## src/rtl/sched_pkg.sv

```systemverilog
// Shared helpers for batch_scheduler: derived widths, packet field layout, mesh indexing.
package sched_pkg;

    // Width of an index/coordinate field, never narrower than one bit.
    function automatic int unsigned clog2w(input int unsigned n);
        if (n <= 1) return 1;
        return $clog2(n);
    endfunction

    // Linear PE index used by the enable mask: y*X+x.
    function automatic int unsigned xy_idx(input int unsigned x, input int unsigned y,
                                           input int unsigned nx);
        return y * nx + x;
    endfunction

    // Packet layout {payload, seq, y, x}, x in the LSBs.
    function automatic int unsigned off_x();
        return 0;
    endfunction

    function automatic int unsigned off_y(input int unsigned xw);
        return xw;
    endfunction

    function automatic int unsigned off_seq(input int unsigned xw, input int unsigned yw);
        return xw + yw;
    endfunction

    function automatic int unsigned off_data(input int unsigned xw, input int unsigned yw,
                                             input int unsigned pw);
        return xw + yw + pw;
    endfunction

    function automatic int unsigned total_w(input int unsigned dw, input int unsigned pw,
                                            input int unsigned yw, input int unsigned xw);
        return dw + pw + yw + xw;
    endfunction

endpackage

```

## src/rtl/sched_rob.sv

```systemverilog
// Reorder buffer: returned payloads land by sequence number and leave to the host in issue order.
module sched_rob
    import sched_pkg::*;
#(
    parameter int unsigned DATA_W = 32,
    parameter int unsigned PCK_W  = 5
) (
    input  logic              clk,
    input  logic              rstn,
    input  logic              i_wr_en,
    input  logic [PCK_W-1:0]  i_wr_seq,
    input  logic [DATA_W-1:0] i_wr_data,
    output logic              o_valid_pci,
    output logic [DATA_W-1:0] o_data_pci,
    input  logic              i_ready_pci
);

    localparam int unsigned DEPTH = 1 << PCK_W;

    logic [DATA_W-1:0] r_mem [DEPTH];
    logic [DEPTH-1:0]  r_vbits;
    logic [PCK_W-1:0]  r_rd_seq;
    logic              r_valid;
    logic [DATA_W-1:0] r_data;
    logic              w_pop;

    assign w_pop       = r_vbits[r_rd_seq] & (!r_valid | i_ready_pci);
    assign o_valid_pci = r_valid;
    assign o_data_pci  = r_data;

    // Payload storage; contents are qualified by r_vbits so no reset is needed.
    always_ff @(posedge clk) begin
        if (i_wr_en) begin
            r_mem[i_wr_seq] <= i_wr_data;
        end
    end

    // Valid bits, head pointer and host egress register; a pop clear overrides a same-slot set.
    always_ff @(posedge clk) begin
        if (!rstn) begin
            r_vbits  <= '0;
            r_rd_seq <= '0;
            r_valid  <= 1'b0;
            r_data   <= '0;
        end else begin
            if (i_wr_en) begin
                r_vbits[i_wr_seq] <= 1'b1;
            end
            if (w_pop) begin
                r_vbits[r_rd_seq] <= 1'b0;
                r_data            <= r_mem[r_rd_seq];
                r_valid           <= 1'b1;
                r_rd_seq          <= r_rd_seq + PCK_W'(1);
            end else if (i_ready_pci) begin
                r_valid <= 1'b0;
            end
        end
    end

endmodule

```

## src/rtl/batch_scheduler.sv

```systemverilog
// Host-to-NoC batch scheduler: sequence stamping, round-robin batched destinations,
// credit cap and in-order result return. Optional statistics counters under SCHED_STATS_EN.
module batch_scheduler
    import sched_pkg::*;
#(
    parameter int unsigned X            = 2,
    parameter int unsigned Y            = 2,
    parameter int unsigned DATA_W       = 32,
    parameter int unsigned PCK_W        = 5,
    parameter int unsigned BATCH        = 8,
    parameter int unsigned HOME_X       = 0,
    parameter int unsigned HOME_Y       = 0,
    parameter int unsigned MAX_INFLIGHT = 16 * (X * Y - 1)
) (
    input  logic                                                clk,
    input  logic                                                rstn,
    input  logic                                                i_valid_pci,
    input  logic [DATA_W-1:0]                                   i_data_pci,
    output logic                                                o_ready_pci,
    output logic                                                o_valid_pci,
    output logic [DATA_W-1:0]                                   o_data_pci,
    input  logic                                                i_ready_pci,
    output logic                                                o_valid,
    output logic [total_w(DATA_W, PCK_W, clog2w(Y), clog2w(X))-1:0] o_data,
    input  logic                                                i_ready,
    input  logic                                                i_valid_pe,
    input  logic [total_w(DATA_W, PCK_W, clog2w(Y), clog2w(X))-1:0] i_data_pe,
    output logic                                                o_ready_pe,
    input  logic [X*Y-1:0]                                      i_pe_en
`ifdef SCHED_STATS_EN
    ,
    output logic [31:0]                                         o_issued_cnt,
    output logic [31:0]                                         o_returned_cnt,
    output logic [31:0]                                         o_stall_cnt
`endif
);

    localparam int unsigned N        = X * Y;
    localparam int unsigned X_W      = clog2w(X);
    localparam int unsigned Y_W      = clog2w(Y);
    localparam int unsigned IDX_W    = clog2w(N);
    localparam int unsigned TOTAL_W  = total_w(DATA_W, PCK_W, Y_W, X_W);
    localparam int unsigned OFF_SEQ  = off_seq(X_W, Y_W);
    localparam int unsigned OFF_DATA = off_data(X_W, Y_W, PCK_W);
    localparam int unsigned DEPTH    = 1 << PCK_W;
    localparam int unsigned LIMIT    = (MAX_INFLIGHT < DEPTH) ? MAX_INFLIGHT : DEPTH;
    localparam int unsigned CNT_W    = $clog2(LIMIT + 1);
    localparam int unsigned BC_W     = clog2w(BATCH);
    localparam int unsigned SRCH_W   = 1 + Y_W + X_W;

    logic               r_valid;
    logic [TOTAL_W-1:0] r_data;
    logic [PCK_W-1:0]   r_wr_seq;
    logic [BC_W-1:0]    r_batch_cnt;
    logic [CNT_W-1:0]   r_count;
    logic [X_W-1:0]     r_dest_x;
    logic [Y_W-1:0]     r_dest_y;
    logic               r_dest_ok;

    logic [SRCH_W-1:0]  w_first;
    logic [SRCH_W-1:0]  w_next;
    logic               w_accept;
    logic               w_egress_hs;
    logic               w_batch_end;
    logic               w_ret_en;
    logic [TOTAL_W-1:0] w_pkt;
    logic               w_unused_coord;

    // Walk the y-major order starting after (sx,sy); return {hit, y, x} of the first usable PE.
    function automatic logic [SRCH_W-1:0] find_dest(input logic [N-1:0] en,
                                                    input int unsigned sx,
                                                    input int unsigned sy);
        int unsigned       cx;
        int unsigned       cy;
        logic              hit;
        logic [SRCH_W-1:0] res;
        cx  = sx;
        cy  = sy;
        hit = 1'b0;
        res = '0;
        for (int unsigned k = 0; k < N; k++) begin
            if (cy == Y - 1) begin
                cy = 0;
                cx = (cx == X - 1) ? 32'd0 : cx + 32'd1;
            end else begin
                cy = cy + 32'd1;
            end
            if (!hit && en[IDX_W'(xy_idx(cx, cy, X))] && !(cx == HOME_X && cy == HOME_Y)) begin
                hit = 1'b1;
                res = {1'b1, Y_W'(cy), X_W'(cx)};
            end
        end
        return res;
    endfunction

    // Starting from the last position makes (0,0) the first candidate examined.
    assign w_first = find_dest(i_pe_en, X - 1, Y - 1);
    assign w_next  = find_dest(i_pe_en, 32'(r_dest_x), 32'(r_dest_y));

    assign o_ready_pci = rstn & (!r_valid | i_ready) & (r_count < CNT_W'(LIMIT)) & r_dest_ok;
    assign o_ready_pe  = rstn;
    assign o_valid     = r_valid;
    assign o_data      = r_data;
    assign w_accept    = i_valid_pci & o_ready_pci;
    assign w_egress_hs = o_valid_pci & i_ready_pci;
    assign w_batch_end = (r_batch_cnt == BC_W'(BATCH - 1));
    assign w_ret_en    = i_valid_pe & rstn;
    assign w_pkt       = {i_data_pci, r_wr_seq, r_dest_y, r_dest_x};

    // Coordinates of returning packets are not needed for reordering.
    assign w_unused_coord = ^i_data_pe[OFF_SEQ-1:0];

    // Issue register, sequence/batch tracking, destination advance and credit count.
    always_ff @(posedge clk) begin
        if (!rstn) begin
            r_valid     <= 1'b0;
            r_data      <= '0;
            r_wr_seq    <= '0;
            r_batch_cnt <= '0;
            r_count     <= '0;
            r_dest_ok   <= w_first[SRCH_W-1];
            r_dest_y    <= w_first[X_W+:Y_W];
            r_dest_x    <= w_first[X_W-1:0];
        end else begin
            if (w_accept) begin
                r_valid  <= 1'b1;
                r_data   <= w_pkt;
                r_wr_seq <= r_wr_seq + PCK_W'(1);
                if (w_batch_end) begin
                    r_batch_cnt <= '0;
                    r_dest_ok   <= w_next[SRCH_W-1];
                    r_dest_y    <= w_next[X_W+:Y_W];
                    r_dest_x    <= w_next[X_W-1:0];
                end else begin
                    r_batch_cnt <= r_batch_cnt + BC_W'(1);
                end
            end else if (i_ready) begin
                r_valid <= 1'b0;
            end
            // With no destination the scheduler idles at a boundary and keeps re-sampling the mask.
            if (!r_dest_ok) begin
                r_dest_ok <= w_first[SRCH_W-1];
                r_dest_y  <= w_first[X_W+:Y_W];
                r_dest_x  <= w_first[X_W-1:0];
            end
            case ({w_accept, w_egress_hs})
                2'b10:   r_count <= r_count + CNT_W'(1);
                2'b01:   r_count <= r_count - CNT_W'(1);
                default: r_count <= r_count;
            endcase
        end
    end

    sched_rob #(
        .DATA_W (DATA_W),
        .PCK_W  (PCK_W)
    ) u_rob (
        .clk         (clk),
        .rstn        (rstn),
        .i_wr_en     (w_ret_en),
        .i_wr_seq    (i_data_pe[OFF_SEQ+:PCK_W]),
        .i_wr_data   (i_data_pe[OFF_DATA+:DATA_W]),
        .o_valid_pci (o_valid_pci),
        .o_data_pci  (o_data_pci),
        .i_ready_pci (i_ready_pci)
    );

`ifdef SCHED_STATS_EN
    logic [31:0] r_issued_cnt;
    logic [31:0] r_returned_cnt;
    logic [31:0] r_stall_cnt;

    assign o_issued_cnt   = r_issued_cnt;
    assign o_returned_cnt = r_returned_cnt;
    assign o_stall_cnt    = r_stall_cnt;

    // Saturating activity counters.
    always_ff @(posedge clk) begin
        if (!rstn) begin
            r_issued_cnt   <= '0;
            r_returned_cnt <= '0;
            r_stall_cnt    <= '0;
        end else begin
            if (w_accept && r_issued_cnt != '1) begin
                r_issued_cnt <= r_issued_cnt + 32'd1;
            end
            if (w_ret_en && r_returned_cnt != '1) begin
                r_returned_cnt <= r_returned_cnt + 32'd1;
            end
            if (i_valid_pci && !o_ready_pci && r_stall_cnt != '1) begin
                r_stall_cnt <= r_stall_cnt + 32'd1;
            end
        end
    end
`endif

endmodule

```

## config.mk

```make
export PLATFORM = ihp-sg13g2
export DESIGN_NAME = batch_scheduler
export DESIGN_NICKNAME = d
export VERILOG_FILES = /design/src/rtl/sched_pkg.sv /design/src/rtl/sched_rob.sv /design/src/rtl/batch_scheduler.sv
export SDC_FILE = /design/constraint.sdc
export NUM_CORES = 1
export LEC_CHECK = 0
export ABC_AREA = 1
export BUFFER_PORTS_ARGS = -buffer_cell sg13g2_buf_2
export CORE_MARGIN = 17
export CORE_UTILIZATION = 41
export DETAILED_ROUTE_END_ITERATION = 6
export GPL_ROUTABILITY_DRIVEN = 0
export PLACE_DENSITY = 0.68
export SETUP_SLACK_MARGIN = 0.3
export SLEW_MARGIN = 40
export SYNTH_ARGS = -nofsm -noshare
export SYNTH_HDL_FRONTEND = slang
export SYNTH_SLANG_ARGS = --single-unit
```

## constraint.sdc

```tcl
create_clock -name clk -period 1.3 [get_ports clk]
set_input_delay 0.195 -clock clk [delete_from_list [all_inputs] [get_ports clk]]
set_output_delay 0.195 -clock clk [all_outputs]
set_load 0.03 [all_outputs]
```

## ihp-sg13g2_excerpts/config.mk

```make
# From ihp-sg13g2/config.mk (excerpt)
# A value set with ?= is a default, which the design's own settings replace.
export DONT_USE_CELLS += \
sg13g2_lgcp_1 \
sg13g2_sighold \
sg13g2_slgcp_1 \
sg13g2_dfrbp_2
export IO_PLACER_V ?= Metal2
export IO_PLACER_H ?= Metal3
export CORE_MARGIN ?= 17.5
export PLACE_DENSITY ?= 0.65
export MIN_ROUTING_LAYER    ?= Metal2
export MAX_ROUTING_LAYER    ?= Metal5
```

## ihp-sg13g2_excerpts/tech.lef

```lef
# From ihp-sg13g2/lef/sg13g2_tech.lef (excerpt)
LAYER Metal2
  TYPE ROUTING ;
  DIRECTION VERTICAL ;
  PITCH 0.48 ;
  WIDTH 0.20 ;
END Metal2
LAYER Metal3
  TYPE ROUTING ;
  DIRECTION HORIZONTAL ;
  PITCH 0.42 ;
  WIDTH 0.20 ;
END Metal3
LAYER Metal4
  TYPE ROUTING ;
  DIRECTION VERTICAL ;
  PITCH 0.48 ;
  WIDTH 0.20 ;
END Metal4
LAYER Metal5
  TYPE ROUTING ;
  DIRECTION HORIZONTAL ;
  PITCH 0.42 ;
  WIDTH 0.20 ;
END Metal5
# From ihp-sg13g2/lef/sg13g2_stdcell.lef (excerpt)
SITE CoreSite
  CLASS CORE ;
  SIZE 0.48 BY 3.78 ;
END CoreSite
```

## ihp-sg13g2_excerpts/setRC.tcl

```tcl
# From ihp-sg13g2/setRC.tcl (excerpt)
# Resistance in kohm and capacitance in pF, per um of wire. Final timing uses extracted values instead.
set_layer_rc -layer Metal2 -resistance 2.53519E-03 -capacitance 1.69121E-04
set_layer_rc -layer Metal3 -resistance 1.54329E-03 -capacitance 1.82832E-04
set_layer_rc -layer Metal4 -resistance 6.31424E-04 -capacitance 1.66454E-04
set_layer_rc -layer Metal5 -resistance 6.84051E-04 -capacitance 8.57431E-05
set_wire_rc -signal -resistance 2.07259E-03 -capacitance 1.73072E-04
set_wire_rc -clock -resistance 2.48603E-03 -capacitance 1.44812E-04
```

## ihp-sg13g2_excerpts/cells.lib

```liberty
/* Excerpt of the cell library that the flow read, with its values unchanged. It holds, for a
   selection of cell families, the type with the most total area after synthesis (run 1). It also
   covers part of the worst setup path after layout (run 1). Some of that path's arcs have their
   delay table, with only the index points near the path's slews and loads. Other cells, attributes
   and tables are omitted. */
/* ihp-sg13g2/lib/sg13g2_stdcell_typ_1p20V_25C.lib */
library (sg13g2_stdcell_typ_1p20V_25C) {
  delay_model : table_lookup;
  capacitive_load_unit (1,pf);
  leakage_power_unit : "1pW";
  time_unit : "1ns";
  voltage_unit : "1V";
  nom_temperature : 25;
  nom_voltage : 1.2;
  operating_conditions (sg13g2_stdcell_typ_1p20V_25C) {
    process : 1;
    temperature : 25;
    voltage : 1.2;
  }
  lu_table_template (TIMING_DELAY_7x7ds1) {
    variable_1 : input_net_transition;
    variable_2 : total_output_net_capacitance;
  }
  cell (sg13g2_a21oi_2) {
    area : 14.5152;
    pin (Y) {
      direction : "output";
      function : "!((A1*A2)+B1)";
      max_capacitance : 0.6;
      timing () {
        related_pin : "A1";
        timing_sense : negative_unate;
        timing_type : combinational;
        cell_fall (TIMING_DELAY_7x7ds1) {
          index_1 ("0.0186, 0.0966, 0.174");
          index_2 ("0.001, 0.0468, 0.078");
          values ( \
            "0.0360945, 0.133629, 0.197825", \
            "0.0637239, 0.17566, 0.240317", \
            "0.0806653, 0.212489, 0.280869" \
          );
        }
      }
    }
    pin (A1) {
      direction : "input";
      capacitance : 0.00581304;
    }
    pin (A2) {
      direction : "input";
      capacitance : 0.00608028;
    }
    pin (B1) {
      direction : "input";
      capacitance : 0.00564011;
    }
  }
  cell (sg13g2_a22oi_1) {
    area : 10.8486;
    cell_leakage_power : 138.865;
    pin (Y) {
      direction : "output";
      function : "!((A1*A2)+(B1*B2))";
      max_capacitance : 0.3;
    }
    pin (A1) {
      direction : "input";
      capacitance : 0.00310361;
    }
    pin (A2) {
      direction : "input";
      capacitance : 0.00309569;
    }
    pin (B1) {
      direction : "input";
      capacitance : 0.00303787;
    }
    pin (B2) {
      direction : "input";
      capacitance : 0.00301539;
    }
  }
  cell (sg13g2_buf_8) {
    area : 23.5872;
    pin (X) {
      direction : "output";
      function : "A";
      max_capacitance : 2.4;
      timing () {
        related_pin : "A";
        timing_sense : positive_unate;
        timing_type : combinational;
        cell_rise (TIMING_DELAY_7x7ds1) {
          index_1 ("0.0966, 0.174, 0.3294");
          index_2 ("0.001, 0.1872, 0.312");
          values ( \
            "0.0936785, 0.167695, 0.211413", \
            "0.118276, 0.194256, 0.23788", \
            "0.153844, 0.234287, 0.277558" \
          );
        }
      }
    }
    pin (A) {
      direction : "input";
      capacitance : 0.00856578;
    }
  }
  cell (sg13g2_dfrbpq_1) {
    area : 48.9888;
    cell_leakage_power : 510.516;
    pin (Q) {
      direction : "output";
      function : "IQ";
      max_capacitance : 0.3;
    }
    pin (CLK) {
      direction : "input";
      capacitance : 0.00276968;
    }
    pin (D) {
      direction : "input";
      capacitance : 0.00141962;
    }
    pin (RESET_B) {
      direction : "input";
      capacitance : 0.00508666;
    }
    ff (IQ,IQN) {
      clear : "RESET_B'";
      clocked_on : "CLK";
      next_state : "D";
    }
  }
  cell (sg13g2_dfrbpq_2) {
    area : 50.8032;
    pin (Q) {
      direction : "output";
      function : "IQ";
      max_capacitance : 0.6;
      timing () {
        related_pin : "CLK";
        timing_sense : non_unate;
        timing_type : rising_edge;
        cell_fall (TIMING_DELAY_7x7ds1) {
          index_1 ("0.0186, 0.0966");
          index_2 ("0.001, 0.0468");
          values ( \
            "0.166796, 0.229169", \
            "0.204373, 0.266674" \
          );
        }
      }
    }
    pin (CLK) {
      direction : "input";
      capacitance : 0.00277906;
    }
    pin (D) {
      direction : "input";
      capacitance : 0.00142328;
    }
    pin (RESET_B) {
      direction : "input";
      capacitance : 0.00513072;
    }
    ff (IQ,IQN) {
      clear : "RESET_B'";
      clocked_on : "CLK";
      next_state : "D";
    }
  }
  cell (sg13g2_nand2_1) {
    area : 7.2576;
    cell_leakage_power : 81.2456;
    pin (Y) {
      direction : "output";
      function : "!(A*B)";
      max_capacitance : 0.3;
    }
    pin (A) {
      direction : "input";
      capacitance : 0.00288593;
    }
    pin (B) {
      direction : "input";
      capacitance : 0.00297812;
    }
  }
  cell (sg13g2_nand2_2) {
    area : 10.8864;
    pin (Y) {
      direction : "output";
      function : "!(A*B)";
      max_capacitance : 0.6;
      timing () {
        related_pin : "B";
        timing_sense : negative_unate;
        timing_type : combinational;
        cell_fall (TIMING_DELAY_7x7ds1) {
          index_1 ("0.0186, 0.0966");
          index_2 ("0.001, 0.0468");
          values ( \
            "0.0335398, 0.133185", \
            "0.0573555, 0.170153" \
          );
        }
      }
    }
    pin (A) {
      direction : "input";
      capacitance : 0.00559162;
    }
    pin (B) {
      direction : "input";
      capacitance : 0.00571313;
    }
  }
  cell (sg13g2_nand3_1) {
    area : 9.072;
    pin (Y) {
      direction : "output";
      function : "!(A*B*C)";
      max_capacitance : 0.3;
      timing () {
        related_pin : "A";
        timing_sense : negative_unate;
        timing_type : combinational;
        cell_rise (TIMING_DELAY_7x7ds1) {
          index_1 ("0.0186, 0.0966");
          index_2 ("0.001, 0.0234, 0.039");
          values ( \
            "0.0256186, 0.0893872, 0.132626", \
            "0.0492942, 0.132368, 0.176997" \
          );
        }
      }
    }
    pin (A) {
      direction : "input";
      capacitance : 0.00287977;
    }
    pin (B) {
      direction : "input";
      capacitance : 0.00300949;
    }
    pin (C) {
      direction : "input";
      capacitance : 0.00297917;
    }
  }
  cell (sg13g2_nor2_2) {
    area : 10.8864;
    pin (Y) {
      direction : "output";
      function : "!(A+B)";
      max_capacitance : 0.3;
      timing () {
        related_pin : "A";
        timing_sense : negative_unate;
        timing_type : combinational;
        cell_rise (TIMING_DELAY_7x7ds1) {
          index_1 ("0.0186, 0.0966");
          index_2 ("0.039, 0.0648");
          values ( \
            "0.15156, 0.226241", \
            "0.183051, 0.258155" \
          );
        }
      }
    }
    pin (A) {
      direction : "input";
      capacitance : 0.00580332;
    }
    pin (B) {
      direction : "input";
      capacitance : 0.00560432;
    }
  }
  cell (sg13g2_o21ai_1) {
    area : 9.072;
    cell_leakage_power : 126.64;
    pin (Y) {
      direction : "output";
      function : "!((A1+A2)*B1)";
      max_capacitance : 0.3;
    }
    pin (A1) {
      direction : "input";
      capacitance : 0.00337155;
    }
    pin (A2) {
      direction : "input";
      capacitance : 0.0033406;
    }
    pin (B1) {
      direction : "input";
      capacitance : 0.00320963;
    }
  }
  cell (sg13g2_or2_2) {
    area : 10.8864;
    pin (X) {
      direction : "output";
      function : "(A+B)";
      max_capacitance : 0.6;
      timing () {
        related_pin : "A";
        timing_sense : positive_unate;
        timing_type : combinational;
        cell_rise (TIMING_DELAY_7x7ds1) {
          index_1 ("0.0186, 0.0966");
          index_2 ("0.001, 0.0468");
          values ( \
            "0.0665774, 0.138187", \
            "0.108122, 0.1805" \
          );
        }
      }
    }
    pin (A) {
      direction : "input";
      capacitance : 0.00245609;
    }
    pin (B) {
      direction : "input";
      capacitance : 0.00228363;
    }
  }
}
```

# The excerpt's cells in the synthesized netlist (run 1)

Instances and area:

| library cell                  | count | area of all instances (um^2) |
|---|---|---|
| dfrbpq_1                      | 1151  | 56386.1 |
| o21ai_1                       | 1090  | 9888.5 |
| nand2_1                       | 1175  | 8527.7 |
| a22oi_1                       | 574   | 6227.1 |
| buf_8                         | 19    | 448.2 |
| a21oi_2                       | 29    | 420.9 |
| nand3_1                       | 13    | 117.9 |
| nand2_2                       | 10    | 108.9 |
| nor2_2                        | 8     | 87.1 |
| or2_2                         | 1     | 10.9 |
| types not in the excerpt (26) | 1157  | 10452.8 |
| total                         | 5227  | 92676.0 |

# Slew, load and delay along the final worst setup path (run 1)

Extracted parasitics: loads include the wires, and delays are computed at the effective capacitance, not at the whole load.

Path type: flip-flop to flip-flop
Clock arrival at the launching flip-flop: 0.4204 ns

Arc by arc:

| library cell | timing arc | edge in and out | wire delay to the input (ns) | slew at the input (ns) | fanout | output load (pF) | arc delay (ns) |
|---|---|---|---|---|---|---|---|
| dfrbpq_2     | CLK -> Q   | rise -> fall    | 0.0000                       | 0.0261                 | 5      | 0.0287           | 0.2080 |
| nor2_2       | A -> Y     | fall -> rise    | 0.0001                       | 0.0563                 | 6      | 0.0538           | 0.2093 |
| buf_8        | A -> X     | rise -> rise    | 0.0007                       | 0.2328                 | 8      | 0.0391           | 0.1475 |
| a22oi_1      | A2 -> Y    | rise -> fall    | 0.0004                       | 0.0410                 | 1      | 0.0105           | 0.0981 |
| a21oi_2      | A1 -> Y    | fall -> rise    | 0.0001                       | 0.0877                 | 1      | 0.0071           | 0.0835 |
| nor2_1       | B -> Y     | rise -> fall    | 0.0001                       | 0.0599                 | 1      | 0.0047           | 0.0440 |
| nand3_1      | A -> Y     | fall -> rise    | 0.0000                       | 0.0342                 | 1      | 0.0054           | 0.0436 |
| or2_2        | A -> X     | rise -> rise    | 0.0000                       | 0.0429                 | 2      | 0.0165           | 0.1037 |
| nand2_2      | B -> Y     | rise -> fall    | 0.0003                       | 0.0461                 | 3      | 0.0254           | 0.0974 |
| buf_8        | A -> X     | fall -> fall    | 0.0003                       | 0.0870                 | 7      | 0.1004           | 0.1280 |
| buf_8        | A -> X     | fall -> fall    | 0.0008                       | 0.0549                 | 2      | 0.0104           | 0.0836 |
| nor2_2       | B -> Y     | fall -> rise    | 0.0001                       | 0.0208                 | 2      | 0.0180           | 0.0836 |
| buf_8        | A -> X     | rise -> rise    | 0.0002                       | 0.0979                 | 6      | 0.0551           | 0.1151 |
| a21oi_2      | A1 -> Y    | rise -> fall    | 0.0014                       | 0.0420                 | 1      | 0.0037           | 0.0503 |

Data arrival time: 1.9209 ns
Required time: 1.5896 ns
Slack: -0.3314 ns

==> impl_metrics.ini, run 1 <==
[status]
status = finished with violations
violations = fanout limit, setup timing

[timing]
clock.fmax_mhz = 613.0
relSlewSlack = 0.8549
fin_crit_sh = 1.255
slew_violations = 0
setup_viol = 123
hold_viol_final = 0
drv_fanout = 1
fin_skew_ns = 0.008009
rsz0062_at_grt = true
fin_crit_ns = 1.631
fin_tns_setup_ns = -23.48
timing.final.ws_setup_ns = -0.3314
worst_pin_slew_ns = 0.3638

[worst_setup_path]
worst-endpoint-required_ns = 1.59
cp-end-kind = register
worst-setup-path-type = reg2reg
critPathLaunchType = register
cpMaxStageDelayCell = dfrbpq_2
path_cells = nor2_2 > buf_8 > a22oi_1 > a21oi_2 > nor2_1 > nand3_1 > or2_2 > nand2_2 > buf_8 > buf_8 > nor2_2 > buf_8 > a21oi_2
cp_common_cell = buf_8
startpoint = u_rob.r_rd_seq[0]$_SDFFE_PN0P_
r2r_setup_slack_ns = -0.33
crit_fanout = 8
path_buf_inv = 4
cpPeakStageDelay_ns = 0.21
path_delay_family = simple AND/OR/NAND/NOR gates
cp.depth = 13
reg2reg_to = u_rob.r_vbits[15]$_SDFF_PN0_
crit_arrival_ns = 1.92
r2r_cells = 13
reg2reg_from = u_rob.r_rd_seq[0]$_SDFFE_PN0P_

[power]
worst_ir_drop_vdd_mv = 28.76
p_leak_nw = 7135
sw_frac_of_total = 0.1691
combPwrFrac = 0.058
p_seq_frac = 0.578
power.clock.fraction = 0.364
power.density_mw_per_mm2 = 748.1
p_int_mw = 79.35
switchingPower_mw = 16.15

[final_layout]
diodes = 0
area_growth_pct = 37.73
drive_above_1_share = 0.1948
finish.utilization = 0.5686
fillers = 11340
regArea_mm2 = 0.05652
stdcell_area_mm2 = 0.1277
nNetsFinal = 7578
multiInputGateArea_mm2 = 0.03140

[hold_path]
hold_class = in2reg
min_from = i_data_pe[29]
hold_path_end = u_rob.r_mem[8][22]$_DFFE_PP_
whs_path_depth = 3

[clocking]
cts_tree = done
cts_root_buf = buf_16
clk_pin_slew_ns = 0.03
cts_sinks = 1151
max-clock-path-buffers = 4
numCtsBuffers = 193
insertion_delay_ns = 0.42
htreeDepth = 5

[global_routing]
antenna_found_initial = 1
grt_max_degree = 17
grt_pass1_vias = 45120
grtUsageTotal = 0.1177
grt_pass1_wl_mm = 353.6
grt.overflow.total = 0

[logic_synthesis]
syn_avg_cell_area_um2 = 17.73
synthCells = 5227
synth.top_cells.by_area = dfrbpq_1 61%, o21ai_1 11%, nand2_1 9.2%
yosysTopAreaCellShare = 0.6084
synth-seq-area-share = 0.6084
ys_types = 36
yosysWarningCount = 1
synthesis.area_mm2 = 0.09270
yosysTopAreaCell = dfrbpq_1
ys_ff_latch = 1151

[routing]
drtPass1Iterations = 5
postRouteAntennaNets = 0
vias_per_cell = 6.182
drt_iter0_drc = 3236
wl_mm = 248.7
drc = 0
wire_per_inst_um = 33.11
vias = 46440

[floorplanning]
pin_count = 156
rows = 125
taps = 0
initial_core_util = 0.4128
die_x_um = 509.5
die-area_mm2 = 0.2596
coreArea_mm2 = 0.2245
fp.dieH_um = 509.5

[placed_design]
dpl.hpwl_mm = 179.4
io_buffers = 152
postPlaceCellArea_mm2 = 0.1121

[run]
maxCapViolations = 0
what timing repair did:
item,CTS,global route
resized for setup,397,181
setup endpoints to repair,233,326
pin swaps,113,63
setup buffers,85,67
hold buffers,41,0
endpoints found under the hold margin,42,0
per-stage QoR:
| step | worst slack (ns) | cells | power, mW | hold WS, ns |
|---|---|---|---|---|
| floorplan | -0.1474 | 6377 | 58.39 | 0.2646 |
| global placement | -0.4753 | 7109 | 59.88 | 0.2734 |
| detailed placement | -0.4915 | 7109 | 60.20 | 0.2779 |
| CTS | -0.3001 | 7445 | 94.93 | 0.01101 |
| global route | -0.4057 | 7512 | 97.66 | 0.03649 |
| finish | -0.3314 | 7512 | 95.51 | 0.09684 |
logic make-up (layout without fill, tap and decap cells):
logic type,after synthesis,count (layout),synth area share
AOI/OAI and AO/OA,1959,1959,0.2048
xor gates and xnor gates,5,5,0.0007831
buffers and inverters,666,1801,0.06480
DFF,1151,1151,0.6084
other,1,1151,0.00007831
and+or+nand+nor,1445,1445,0.1211
cell usage after synthesis (all sizes together):
| cell | n |
|---|---|
| nand4 | 13 |
| or2 | 6 |
| dfrbpq | 1151 |
| o21ai | 1090 |
| nand2b | 1 |
| xor2 | 1 |
| a21o | 8 |
| and3 | 7 |
| nand3 | 13 |
| xnor2 | 4 |
| and2 | 7 |
| nor4 | 46 |
| nand2 | 1185 |
| inv | 138 |
| a221oi | 1 |
| nor2b | 23 |
| buf | 528 |
| tiehi | 1 |
| a21oi | 286 |
| nand3b | 1 |
| nor2 | 82 |
| nor3 | 61 |
| a22oi | 574 |
state kept, by name (all words and copies together) (netlist names), 3 cells and up:
| signal | flops |
|---|---|
| r_count | 6 |
| u_rob.r_vbits | 32 |
| u_rob.o_data_pci | 32 |
| r_wr_seq | 5 |
| r_batch_cnt | 3 |
| o_data | 39 |
| u_rob.r_mem | 1024 |
| u_rob.r_rd_seq | 5 |
layer usage:
| metal | track usage | vias to the layer above | wire [µm] |
|---|---|---|---|
| Metal5 | 0.0003645 | - | 423 |
| Metal3 | 0.1969 | 1891 | 112800 |
| Metal1 | - | 22540 | - |
| Metal4 | 0.004872 | 49 | 15040 |
| Metal2 | 0.2759 | 21960 | 120500 |
tightest hold or removal path, cell delays in order:
cell     delay (ns)
buf_2          0.06
inv_1          0.13
o21ai_1        0.09
how the worst max path moves through the flow:
stage / endpoint / slack, ns
3_3_place_gp: u_rob.o_data_pci[21]$_SDFFE_PN0P_ / -0.48
4_1_cts: u_rob.r_vbits[15]$_SDFF_PN0_ / -0.30
5_1_grt: u_rob.o_data_pci[3]$_SDFFE_PN0P_ / -0.41
2_1_floorplan: u_rob.o_data_pci[28]$_SDFFE_PN0P_ / -0.15
3_5_place_dp: u_rob.o_data_pci[21]$_SDFFE_PN0P_ / -0.49
6_report: u_rob.r_vbits[15]$_SDFF_PN0_ / -0.33
final cells by class:
cell class / instances / share of cell area
clock buffers: 209 / 0.07425
clock inverters: 1 / 0.00004263
inverters: 138 / 0.006765
multi-input cells: 3409 / 0.2459
flip-flops and latches: 1151 / 0.4427
tie cells: 1151 / 0.06543
repair buffers: 1453 / 0.1649
cell usage in the layout (no fill, tap or decap), types with 3 or more instances in the layout:
master / n
tiehi: 1151
o21ai_1: 1090
nand2_1: 1089
dfrbpq_1: 1075
a22oi_1: 574
buf_1: 547
buf_8: 314
buf_16: 289
buf_2: 269
a21oi_1: 220
buf_4: 202
inv_1: 113
nand2_2: 96
dfrbpq_2: 76
a21oi_2: 66
nor3_2: 48
nor2_1: 42
dlygate4sd3_1: 41
nor2_2: 40
nor4_2: 28
nor2b_1: 18
inv_2: 18
nor4_1: 18
nand3_1: 13
nor3_1: 13
nand4_1: 13
a21o_1: 8
and3_1: 7
nor2b_2: 5
inv_8: 5
or2_1: 5
and2_1: 4
xnor2_1: 4
inv_4: 3
and2_2: 3
power groups by stage:
stage | clock network, mW | registers (mW) | logic, mW
CTS | 34.7 | 55.1 | 5.10
global route | 36.1 | 55.5 | 6.12
floorplan | 0 | 55.0 | 3.42
detailed placement | 0 | 55.5 | 4.73
finish | 34.8 | 55.2 | 5.51
global placement | 0 | 55.4 | 4.51
Power figures use the tool's default switching activity.
==> run 2, diff against run 1 <==
--- a/config.mk
+++ b/config.mk
@@ -5,13 +5,12 @@
 export SDC_FILE = /design/constraint.sdc
 export NUM_CORES = 1
 export LEC_CHECK = 0
-export ABC_AREA = 1
 export BUFFER_PORTS_ARGS = -buffer_cell sg13g2_buf_2
 export CORE_MARGIN = 17
 export CORE_UTILIZATION = 41
 export DETAILED_ROUTE_END_ITERATION = 6
 export GPL_ROUTABILITY_DRIVEN = 0
-export PLACE_DENSITY = 0.68
+export PLACE_DENSITY = 0.67
 export SETUP_SLACK_MARGIN = 0.3
 export SLEW_MARGIN = 40
 export SYNTH_ARGS = -nofsm -noshare
==> impl_metrics.ini, run 2 <==
[floorplanning]
die_x_um = 531.5
die-area_mm2 = 0.2825
pin_count = 156
coreArea_mm2 = 0.2460
taps = 0
fp.dieH_um = 531.5
rows = 131
initial_core_util = 0.4125

[clocking]
cts_tree = done
insertion_delay_ns = 0.43
numCtsBuffers = 193
cts_root_buf = buf_16
cts_sinks = 1151
clk_pin_slew_ns = 0.03
htreeDepth = 5
max-clock-path-buffers = 4

[logic_synthesis]
yosysTopAreaCellShare = 0.5557
synthesis.area_mm2 = 0.1015
ys_ff_latch = 1151
synth-seq-area-share = 0.5557
yosysWarningCount = 1
synthCells = 4369
synth_flop_cell = dfrbpq_1
ys_top_cells_by_count = 1555 x mux2_1, 1151 x dfrbpq_1, 466 x nand3_1
yosysMostFrequentCell = mux2_1
synth.top_cells.by_area = dfrbpq_1 56%, mux2_1 28%, nand3_1 4.2%
syn_avg_cell_area_um2 = 23.23
ys_types = 34
yosysTopAreaCell = dfrbpq_1

[global_routing]
grt_max_degree = 17
antenna_found_initial = 0
grt_pass1_wl_mm = 338.8
grt_pass1_vias = 40850
grt.overflow.total = 0
grtUsageTotal = 0.1055

[power]
power.total_mw = 95.95
power.clock.fraction = 0.364
power.density_mw_per_mm2 = 720.2
sw_frac_of_total = 0.1596
combPwrFrac = 0.061
p_seq_frac = 0.575
switchingPower_mw = 15.31
worst_ir_drop_vdd_mv = 19.75
p_int_mw = 80.63
p_leak_nw = 8257

[worst_setup_path]
crit_arrival_ns = 1.96
critPathLaunchType = register
worst-setup-path-type = reg2reg
r2r_setup_slack_ns = -0.35
crit_fanout = 7
reg2reg_from = u_rob.r_rd_seq[1]$_SDFFE_PN0P_
reg2reg_to = u_rob.o_data_pci[25]$_SDFFE_PN0P_
worst-endpoint-required_ns = 1.60
r2r_cells = 11
cp-end-kind = register

[final_layout]
nNetsFinal = 6502
fin_cells = 6436
final_common_cell = mux2_1
largest_reg_flops = 1024
multiInputGateArea_mm2 = 0.04005
max_flop_register = u_rob.r_mem
area_growth_pct = 31.30
fillers = 12400
drive_above_1_share = 0.1872
final_cell_mix = 1555 x mux2_1, 1151 x tiehi, 1073 x dfrbpq_1
diodes = 0
regArea_mm2 = 0.05653

[timing]
relSlewSlack = 0.8363
fin_crit_ns = 1.654
rsz0062_at_grt = true
worst_pin_slew_ns = 0.4105
slew_violations = 0
hold_viol_final = 0
clock.fmax_mhz = 604.7
drv_fanout = 1
fin_skew_ns = 0.01889
timing.final.ws_setup_ns = -0.3537
fin_tns_setup_ns = -20.44
setup_viol = 70
fin_crit_sh = 1.272

[status]
status = finished with violations
violations = fanout limit, setup timing

[routing]
wl_metal2_mm = 119.5
metal3_length_mm = 112.2
drtPass1Iterations = 5
wire_per_inst_um = 37.03
postRouteAntennaNets = 0
drc = 0
wl_mm = 238.3
highest_layer = Metal5
drt_iter0_drc = 2072
vias_per_cell = 6.001
wl_metal4_mm = 6.575
vias = 38620

[placed_design]
dpl.hpwl_mm = 174.0
io_buffers = 152
dp_cells = 6071

[hold_path]
hold_class = in2reg
whs_path_depth = 2
hold_path_end = u_rob.r_mem[5][2]$_DFFE_PP_
min_from = i_data_pe[9]

[run]
maxCapViolations = 0
-- run 2: cell types whose count changed in the layout (fill, tap and decap cells not counted), moves of 39 or more --
cell and change:
buf_4 -123, nand3_1 +453, buf_1 -86, inv_1 -102, buf_2 -47, nand4_1 +125
nand2b_1 +39, a22oi_1 -574, a21oi_1 -184, nand2_1 -1010, mux2_1 +1555, o21ai_1 -1053
nand2_2 -56
-- run 2: stage by stage --
stage               hold WS, ns  area, µm²    util  setup WS [ns]
floorplan                0.2731     112400       -       -0.06672
global placement         0.2790     119000  0.4836        -0.6054
detailed placement       0.2851     119000  0.4837        -0.6793
CTS                     0.01206     131700  0.5352        -0.3244
global route            0.01162     133200  0.5416        -0.4194
finish                  0.06592     133200  0.5416        -0.3537
-- run 2: what timing repair did --
item                                   CTS  global route
setup buffers                           46            45
hold buffers                            64             0
resized for setup                      297           186
setup endpoints to repair              198           264
gates cloned                             0             0
pin swaps                               64            58
endpoints found under the hold margin  117             0
-- run 2: per-layer routing --
metal / vias up / GRT usage
Metal1: 19560 / -
Metal2: 18270 / 0.2400
Metal3: 787 / 0.1831
Metal4: 6 / 0.003792
Metal5: - / 0
-- run 2: cell type report --
cell class	count	area share
clock buffers	209	0.07116
tie cells	1151	0.06270
inverters	10	0.0004086
repair buffers	1221	0.1408
flip-flops and latches	1151	0.4243
multi-input cells	2693	0.3006
clock inverters	1	0.00004086
-- run 2: worst max path at each step --
stage / from / to / cells after the start
6_report: u_rob.r_rd_seq[1]$_SDFFE_PN0P_ / u_rob.o_data_pci[25]$_SDFFE_PN0P_ / 11
5_1_grt: u_rob.r_rd_seq[1]$_SDFFE_PN0P_ / u_rob.r_rd_seq[0]$_SDFFE_PN0P_ / 11
4_1_cts: u_rob.r_rd_seq[1]$_SDFFE_PN0P_ / u_rob.o_data_pci[5]$_SDFFE_PN0P_ / 10
3_5_place_dp: u_rob.r_rd_seq[3]$_SDFFE_PN0P_ / u_rob.o_data_pci[26]$_SDFFE_PN0P_ / 8
3_3_place_gp: u_rob.r_rd_seq[3]$_SDFFE_PN0P_ / u_rob.o_data_pci[26]$_SDFFE_PN0P_ / 8
2_1_floorplan: u_rob.r_rd_seq[1]$_SDFFE_PN0P_ / u_rob.o_data_pci[14]$_SDFFE_PN0P_ / 11
-- run 2: cell families (layout without fill, tap and decap cells) --
| logic type | count (synthesis) | after routing | synth area share |
|---|---|---|---|
| multiplexers | 1555 | 1555 | 0.2781 |
| AND/OR/NAND/NOR | 971 | 971 | 0.09141 |
| flip-flops | 1151 | 1151 | 0.5557 |
| other | 1 | 1151 | 0.00007152 |
| AO/OA/AOI/OAI | 153 | 153 | 0.01397 |
| XOR/XNOR | 14 | 14 | 0.002003 |
| buffers and inverters | 524 | 1441 | 0.05881 |
-- run 2: power by group through the flow --
stage	Sequential, mW	Clock (mW)	Combinational [mW]
global route	55.4	36.2	6.41
CTS	55.1	34.9	5.69
global placement	55.3	0	5.23
floorplan	54.9	0	4.28
finish	55.1	34.9	5.89
detailed placement	55.4	0	5.32
-- run 2: critical path: stages, from the launching register on --
cell	delay (ns)
dfrbpq_2	0.24
buf_8	0.12
buf_1	0.08
mux2_1	0.15
nand3_1	0.05
nand4_1	0.16
buf_1	0.11
or4_1	0.23
buf_8	0.14
buf_2	0.10
a21oi_1	0.10
nor3_2	0.06
==> run 3, diff against run 2 <==
--- a/config.mk
+++ b/config.mk
@@ -10,6 +10,7 @@
 export CORE_UTILIZATION = 41
 export DETAILED_ROUTE_END_ITERATION = 6
 export GPL_ROUTABILITY_DRIVEN = 0
+export MAX_ROUTING_LAYER = Metal4
 export PLACE_DENSITY = 0.67
 export SETUP_SLACK_MARGIN = 0.3
 export SLEW_MARGIN = 40
==> impl_metrics.ini, run 3 (synthesis gave the netlist of run 2 again) <==
[placed_design]
dpl.hpwl_mm = 174.0
io_buffers = 152
postPlaceCellArea_mm2 = 0.1190
dp_cells = 6071

[worst_setup_path]
path_delay_family = simple AND/OR/NAND/NOR gates
r2r_cells = 10
cpPeakStageDelay_ns = 0.29
r2r_setup_slack_ns = -0.32
reg2reg_from = u_rob.r_rd_seq[3]$_SDFFE_PN0P_
crit_fanout = 8
startpoint = u_rob.r_rd_seq[3]$_SDFFE_PN0P_
reg2reg_to = u_rob.o_data_pci[19]$_SDFFE_PN0P_
worst-setup-path-type = reg2reg
path_buf_inv = 4
worst-endpoint-required_ns = 1.60
critPathLaunchType = register
cp-end-kind = register
crit_arrival_ns = 1.92
path_cells = nor2b_2 > buf_1 > buf_4 > buf_2 > buf_1 > nand3_1 > nand4_1 > or4_1 > nor3_2 > nor3_2
cpMaxStageDelayCell = or4_1

[timing]
clock.fmax_mhz = 618.2
timing.final.ws_setup_ns = -0.3175
worst_pin_slew_ns = 0.3724
slew_violations = 0
fin_skew_ns = 0.01566
hold_viol_final = 0
fin_crit_ns = 1.617
setup_viol = 70
fin_crit_sh = 1.244
rsz0062_at_grt = true
drv_fanout = 1
relSlewSlack = 0.8515

[final_layout]
multiInputGateArea_mm2 = 0.03993
regArea_mm2 = 0.05653
fin_cells = 6427
diodes = 0
max_flop_register = u_rob.r_mem
nNetsFinal = 6493
drive_above_1_share = 0.1836
area_growth_pct = 31.06
final_common_cell = mux2_1
stdcell_area_mm2 = 0.1330
fillers = 12420
final_cell_mix = 1555 x mux2_1, 1151 x tiehi, 1073 x dfrbpq_1
largest_reg_flops = 1024

[floorplanning]
initial_core_util = 0.4125
die-area_mm2 = 0.2825
fp.dieH_um = 531.5
die_x_um = 531.5
rows = 131
pin_count = 156
taps = 0
coreArea_mm2 = 0.2460

[routing]
wl_metal4_mm = 7.318
drt_iter0_drc = 2157
vias = 38660
wl_mm = 238.2
vias_per_cell = 6.015
wl_metal2_mm = 118.5
metal3_length_mm = 112.4
drtPass1Iterations = 5
drc = 0
postRouteAntennaNets = 0
wire_per_inst_um = 37.06

[clocking]
cts_tree = done
numCtsBuffers = 193
max-clock-path-buffers = 4
cts_root_buf = buf_16
cts_sinks = 1151
htreeDepth = 5
clk_pin_slew_ns = 0.03
insertion_delay_ns = 0.43

[status]
status = finished with violations
violations = fanout limit, setup timing

[hold_path]
whs_path_depth = 2
min_from = i_data_pe[9]
hold_path_end = u_rob.r_mem[5][2]$_DFFE_PP_
hold_class = in2reg

[power]
power.density_mw_per_mm2 = 721.1
p_leak_nw = 8267
worst_ir_drop_vdd_mv = 16.19

[global_routing]
antenna_found_initial = 0
grt_pass1_wl_mm = 339.6
grt.overflow.total = 0
grtUsageTotal = 0.1453
grt_max_degree = 17
grt_pass1_vias = 41180

[run]
maxCapViolations = 0
-- run 3: cell types whose count changed in the layout (fill, tap and decap cells not counted), sizes merged --
cell | previous run | this run
buf | 1366 | 1357
-- run 3: stage by stage --
step / setup TNS, ns / worst slack [ns] / utilization / hold slack, ns / total power, mW
after floorplan: -2.434 / -0.06672 / - / 0.2731 / 59.18
after global placement: -93.28 / -0.6054 / 0.4836 / 0.2790 / 60.56
after detailed placement: -100.45 / -0.6793 / 0.4837 / 0.2851 / 60.77
after CTS: -18.44 / -0.3244 / 0.5352 / 0.01206 / 95.72
after global routing: -25.59 / -0.3982 / 0.5406 / 0.01264 / 98.07
final: -19.53 / -0.3175 / 0.5406 / 0.06522 / 95.90
-- run 3: report_power, final --
part           switching, mW  internal (mW)
Combinational           2.29           3.60
Sequential              1.50           53.6
Clock                   11.5           23.4
Total                   15.3           80.6
-- run 3: layout make-up --
type                    instances  share of cell area
flip-flops and latches       1151              0.4251
multi-input cells            2693              0.3002
repair buffers               1212              0.1402
clock buffers                 209             0.07129
tie cells                    1151             0.06281
inverters                      10           0.0004093
clock inverters                 1          0.00004093
-- run 3: layer usage --
metal | track usage | vias to the layer above | part of all wire
Metal5 | - | - | 0
Metal4 | 0.004751 | 0 | 0.031
Metal3 | 0.1831 | 820 | 0.47
Metal2 | 0.2394 | 18290 | 0.50
Metal1 | - | 19550 | -
-- run 3: repair_timing --
item | 4_1_cts | 5_1_grt
pin swaps | 64 | 57
setup buffers | 46 | 36
endpoints found under the setup margin | 198 | 271
gates resized for setup | 297 | 155
hold buffers | 64 | 0
hold endpoints to repair | 117 | 0
-- run 3: worst max path at each step --
stage / depth (start not counted) / endpoint / slack, ns
after global placement: 8 / u_rob.o_data_pci[26]$_SDFFE_PN0P_ / -0.61
after floorplan: 11 / u_rob.o_data_pci[14]$_SDFFE_PN0P_ / -0.07
after detailed placement: 8 / u_rob.o_data_pci[26]$_SDFFE_PN0P_ / -0.68
final: 10 / u_rob.o_data_pci[19]$_SDFFE_PN0P_ / -0.32
after CTS: 10 / u_rob.o_data_pci[5]$_SDFFE_PN0P_ / -0.32
after global routing: 11 / u_rob.r_vbits[10]$_SDFF_PN0_ / -0.40
